**src/rtl/wbbootmem_arbiter.sv**
```systemverilog
// wbbootmem_arbiter
//   Shares the single-port boot memory between two Wishbone masters
//   (m0 = instruction bus, m1 = data bus / loader).
//   - Round-robin grant, held for the owner's whole bus cycle (cyc).
//   - Registered grant: a request seen in cycle t reaches the slave in t+1.
//   - Per-access ack timeout: after TIMEOUT strobe cycles without an ack the
//     owner gets a one-cycle err and the strobe is withdrawn for that cycle.
//
// Ports
//   wb_clk_i, wb_rst_n_i          clock, async active-low reset
//   mN_adr/dat/we/sel/cyc/stb_i   master N request (N = 0,1)
//   mN_dat/ack/err_o              master N response
//   s_adr/dat/we/sel/cyc/stb_o    request to slave, muxed from owner
//   s_dat_i, s_ack_i              response from slave
module wbbootmem_arbiter #(
    parameter int AW      = 32,
    parameter int DW      = 32,
    parameter int TIMEOUT = 16
) (
    input  logic            wb_clk_i,
    input  logic            wb_rst_n_i,

    input  logic [AW-1:0]   m0_adr_i,
    input  logic [DW-1:0]   m0_dat_i,
    output logic [DW-1:0]   m0_dat_o,
    input  logic            m0_we_i,
    input  logic [DW/8-1:0] m0_sel_i,
    input  logic            m0_cyc_i,
    input  logic            m0_stb_i,
    output logic            m0_ack_o,
    output logic            m0_err_o,

    input  logic [AW-1:0]   m1_adr_i,
    input  logic [DW-1:0]   m1_dat_i,
    output logic [DW-1:0]   m1_dat_o,
    input  logic            m1_we_i,
    input  logic [DW/8-1:0] m1_sel_i,
    input  logic            m1_cyc_i,
    input  logic            m1_stb_i,
    output logic            m1_ack_o,
    output logic            m1_err_o,

    output logic [AW-1:0]   s_adr_o,
    output logic [DW-1:0]   s_dat_o,
    output logic            s_we_o,
    output logic [DW/8-1:0] s_sel_o,
    output logic            s_cyc_o,
    output logic            s_stb_o,
    input  logic [DW-1:0]   s_dat_i,
    input  logic            s_ack_i
);

    localparam int         SW   = DW / 8;
    localparam logic [7:0] TLIM = (TIMEOUT > 0) ? 8'(TIMEOUT - 1) : 8'd0;

    typedef enum logic [1:0] {IDLE = 2'd0, OWN0 = 2'd1, OWN1 = 2'd2} state_t;

    state_t     state, state_nxt;
    logic       last, last_nxt;     // most recently granted master
    logic [7:0] tcnt, tcnt_nxt;
    logic       err_q, err_nxt;
    logic       gnt_new;            // first cycle of a fresh grant

    // Master request buses gathered so the owner can be selected by index.
    logic [1:0][AW-1:0] adr;
    logic [1:0][DW-1:0] wdat;
    logic [1:0][SW-1:0] sel;
    logic [1:0]         we, cyc, stb;
    logic               own;
    logic               ack_v;

    assign adr  = {m1_adr_i, m0_adr_i};
    assign wdat = {m1_dat_i, m0_dat_i};
    assign sel  = {m1_sel_i, m0_sel_i};
    assign we   = {m1_we_i,  m0_we_i};
    assign cyc  = {m1_cyc_i, m0_cyc_i};
    assign stb  = {m1_stb_i, m0_stb_i};
    assign own  = (state == OWN1);

    // State register
    always_ff @(posedge wb_clk_i or negedge wb_rst_n_i) begin
        if (!wb_rst_n_i) begin
            state   <= IDLE;
            last    <= 1'b1;
            tcnt    <= 8'd0;
            err_q   <= 1'b0;
            gnt_new <= 1'b0;
        end else begin
            state   <= state_nxt;
            last    <= last_nxt;
            tcnt    <= tcnt_nxt;
            err_q   <= err_nxt;
            gnt_new <= (state_nxt != state) && (state_nxt != IDLE);
        end
    end

    // Next-state logic
    always_comb begin
        state_nxt = state;
        last_nxt  = last;
        case (state)
            IDLE: begin
                if (m0_cyc_i && m1_cyc_i) state_nxt = last ? OWN0 : OWN1;
                else if (m0_cyc_i)        state_nxt = OWN0;
                else if (m1_cyc_i)        state_nxt = OWN1;
            end
            OWN0:    if (!m0_cyc_i) state_nxt = m1_cyc_i ? OWN1 : IDLE;
            OWN1:    if (!m1_cyc_i) state_nxt = m0_cyc_i ? OWN0 : IDLE;
            default: state_nxt = IDLE;
        endcase
        if (state_nxt == OWN0 && state != OWN0) last_nxt = 1'b0;
        if (state_nxt == OWN1 && state != OWN1) last_nxt = 1'b1;
    end

    // An ack in the first cycle of a grant belongs to the previous owner's
    // access (the slave registers its ack), so it is dropped.
    assign ack_v = s_ack_i & ~gnt_new;

    // Output logic
    always_comb begin
        s_adr_o = '0;
        s_dat_o = '0;
        s_we_o  = 1'b0;
        s_sel_o = '0;
        s_cyc_o = 1'b0;
        s_stb_o = 1'b0;
        if (state != IDLE) begin
            s_adr_o = adr[own];
            s_dat_o = wdat[own];
            s_we_o  = we[own];
            s_sel_o = sel[own];
            s_cyc_o = cyc[own];
            s_stb_o = stb[own] & ~err_q;
        end
    end

    assign m0_ack_o = (state == OWN0) & ack_v;
    assign m1_ack_o = (state == OWN1) & ack_v;
    assign m0_err_o = (state == OWN0) & err_q;
    assign m1_err_o = (state == OWN1) & err_q;
    assign m0_dat_o = s_dat_i;
    assign m1_dat_o = s_dat_i;

    // Timeout: counts strobe cycles without ack. Any ack, the err cycle
    // itself, an owner change or IDLE restarts the count from zero. Ack in
    // the limit cycle suppresses the err.
    always_comb begin
        tcnt_nxt = 8'd0;
        err_nxt  = 1'b0;
        if (TIMEOUT != 0 && state != IDLE && state_nxt == state &&
            s_stb_o && !ack_v) begin
            if (tcnt == TLIM) err_nxt  = 1'b1;
            else              tcnt_nxt = tcnt + 8'd1;
        end
    end

endmodule

```
**config.mk**
```make
export PLATFORM = asap7
export DESIGN_NAME = wbbootmem_arbiter
export DESIGN_NICKNAME = d
export VERILOG_FILES = /design/src/rtl/wbbootmem_arbiter.sv
export SDC_FILE = /design/constraint.sdc
export NUM_CORES = 1
export LEC_CHECK = 0
export ABC_AREA = 1
export BUFFER_PORTS_ARGS = -buffer_cell BUFx2_ASAP7_75t_R
export CAP_MARGIN = 30
export CORE_ASPECT_RATIO = 0.7
export CORE_MARGIN = 1
export CORE_UTILIZATION = 32
export CORNER = BC
export CTS_CLUSTER_DIAMETER = 10
export DETAILED_ROUTE_END_ITERATION = 12
export PLACE_DENSITY = 0.83
export SETUP_SLACK_MARGIN = 20.0
export SYNTH_ARGS = -nofsm -noshare
export SYNTH_HDL_FRONTEND = slang
export SYNTH_SLANG_ARGS = --single-unit
```
**constraint.sdc**
```tcl
# times in ps, capacitances in fF
create_clock -name wb_clk_i -period 207 [get_ports wb_clk_i]
set_clock_uncertainty 5 [all_clocks]
set_input_delay 20.7 -clock wb_clk_i [delete_from_list [all_inputs] [get_ports wb_clk_i]]
set_output_delay 20.7 -clock wb_clk_i [all_outputs]
set_load 2 [all_outputs]
```
==> impl_metrics.ini <==
[cts]
cts-root-buf = BUFx4
cts_tree = done
clk_path_buf_depth = 2
cts_sinks = 13
clk_latency_ps = 36
cts_inserted_buffers = 3
htree_levels = 1
clk_pin_slew_ps = 13

[route]
dr.pass1.iters = 4
dr_total_vias = 3389
via_per_inst = 7.16
antenna_left = 0
drc = 0
wl_per_cell_um = 3.04
first_iter_violations = 35
wirelength_mm = 1.44

[worst_setup_path]
crit_required_ps = 181
critPathKind = reg2out
cp-end-kind = output port
arrival_ps = 188
start_kind = flip-flop
r2r-start = state[1]
path_max_fanout = 29
cp-startpoint = state[0]

[grt]
grt_pass1_wl_mm = 1.87
overflow = 0
grt_util_all_layers_pct = 12.8
first_global_vias = 3266
grt_max_degree = 30

[sta]
post-route-period-util_pct = 103
fin_tns_setup_ps = -220
final_max_slew_viol_count = 0
worst_pin_slew_ps = 45.6
setup_viol = 51
rsz0062_at_grt = yes
slew_headroom_pct = 85.8
hold_viol = 0
period_minus_slack_ps = 214
max_freq_mhz = 4680
setup_ws_ps = -6.86

[status]
violations = setup timing
outcome = finished with violations

[placed_design]
placed_area_um2 = 39.6
portBuffers = 219
gp_congestion = 0.588
placedCellCount = 442
place_hpwl_mm = 1.17

[synthesis]
syn_inst = 230
synth-seq-cells = 13
ys.flop_type = DFFASRHQNx1
synth_cell_types = 25
ys_warn_count = 1
yosysSeqAreaShare_pct = 18.4
synthArstFlopShare_pct = 100
avgSynthCellArea_um2 = 0.116
netlist_area_um2 = 26.8

[job]
cap_violations = 0

[layout]
final_cell_mix = 175 x BUFx2, 40 x AO22x2, 39 x BUFx6f
fin_nets = 595
synthToLayoutAreaGrowth_pct = 75.5
fill_cells = 423
final_common_cell = BUFx2
diodes = 0
fin_cells = 473
drive_gt1_share_pct = 76.3
stdcell_area_um2 = 46.9

[floorplan]
io_pins = 316
dieHeight_um = 9.65
start_util_pct = 32.6
core_area_um2 = 82.1
die_w_um = 12.9
rows = 28
dieArea_um2 = 125

[power]
leakage_nw = 27.5
power_density_mw_per_mm2 = 26500
ir_drop_mv = 10.7

[worst_hold_path]
hold_class = in2async
[what timing repair did]
item	CTS	global route
pin swaps	10	29
setup buffers	12	2
endpoints found under the hold margin	13	0
gates cloned	9	2
hold buffers	2	0
setup endpoints to repair	82	83
resized for setup	133	28
[routing by layer]
layer / wire, um / GRT usage, % / vias up
M1: - / - / 1117
M2: 333 / 19.2 / 1607
M3: 572 / 23.4 / 394
M4: 268 / 9.66 / 232
M5: 249 / 11.1 / 37
M6: 14 / 1.20 / 2
M7: 0 / 0 / -
[flip-flops by register name (all words and copies together), names as in the netlist]
| register | cells |
|---|---|
| err_q | 1 |
| gnt_new | 1 |
| last | 1 |
| state | 2 |
| tcnt | 8 |
[path summary, 6_finish.rpt]
check	end	slack (ps)	cells past startpoint
setup / recovery	s_adr_o[24]	-7	5
hold / removal	tcnt[6]	5	3
setup reg to reg	tcnt[7]	11	9
hold reg to reg	last	36	1
max in group asynchronous	last	168	3
min in group wb_clk_i	state[0]	6	3
[worst max-delay path, stage by stage, from the launching register on]
cell and delay, ps:
DFFASRHQNx1 55, INVx2 17, BUFx6f 18, BUFx12f 15
AO22x1 22, BUFx2 16
[cell families (layout without fill, tap and decap cells)]
group                     Yosys count  after routing  share of synthesized area, %
DFF                                13             13                          18.4
buffers and inverters              92            267                          24.4
other                               1             13                         0.163
xor gates and xnor gates            5              5                          3.00
and+or+nand+nor                    38             38                          15.3
AOI/OAI and AO/OA                  81             81                          38.7
[metrics by stage]
stage | total power [mW] | setup slack [ps] | util [%] | hold WS (ps)
2_1_floorplan | 0.566 | 37.0 | - | -10.1
3_3_place_gp | 0.812 | 16.6 | 48.2 | 20.3
3_5_place_dp | 0.817 | 13.3 | 48.2 | 19.8
4_1_cts | 1.18 | -4.20 | 55.6 | 4.60
5_1_grt | 1.28 | -12.9 | 57.2 | 5.28
6_report | 1.24 | -6.86 | 57.2 | 4.66
[power by group]
group          internal [mW]  leakage [nW]  switching (mW)
clock                 0.0408         0.272          0.0307
sequential            0.0854          1.36          0.0152
combinational          0.598          25.8           0.473
total                  0.724          27.5           0.519
[synth_stat cells (2+ instances only)]
| cell type | count | share of area [%] |
|---|---|---|
| AND2x2 | 4 | 1.3 |
| AND3x1 | 4 | 1.3 |
| AO21x1 | 3 | 0.98 |
| AO22x1 | 69 | 34 |
| AOI21x1 | 2 | 0.87 |
| BUFx2 | 79 | 22 |
| DFFASRHQNx1 | 13 | 18 |
| INVx1 | 10 | 1.6 |
| NAND2x1 | 8 | 2.6 |
| NAND2x2 | 2 | 1.1 |
| NAND3x1 | 2 | 1.2 |
| NOR2x1 | 11 | 3.6 |
| NOR3x1 | 3 | 1.8 |
| OAI21x1 | 6 | 2.6 |
| XNOR2x2 | 2 | 1.2 |
| XOR2x2 | 3 | 1.8 |
[final cells by class]
class	instances	area (um^2)	area share, %
Clock buffer	4	0.379	0.807
Inverter	12	0.685	1.46
Multi-Input combinational cell	124	16.1	34.4
Sequential cell	13	4.93	10.5
Tap cell	56	1.63	3.48
Tie cell	13	0.569	1.21
Timing Repair Buffer	248	22.3	47.6
Timing Repair inverter	3	0.277	0.590
Power figures use the tool's default switching activity.
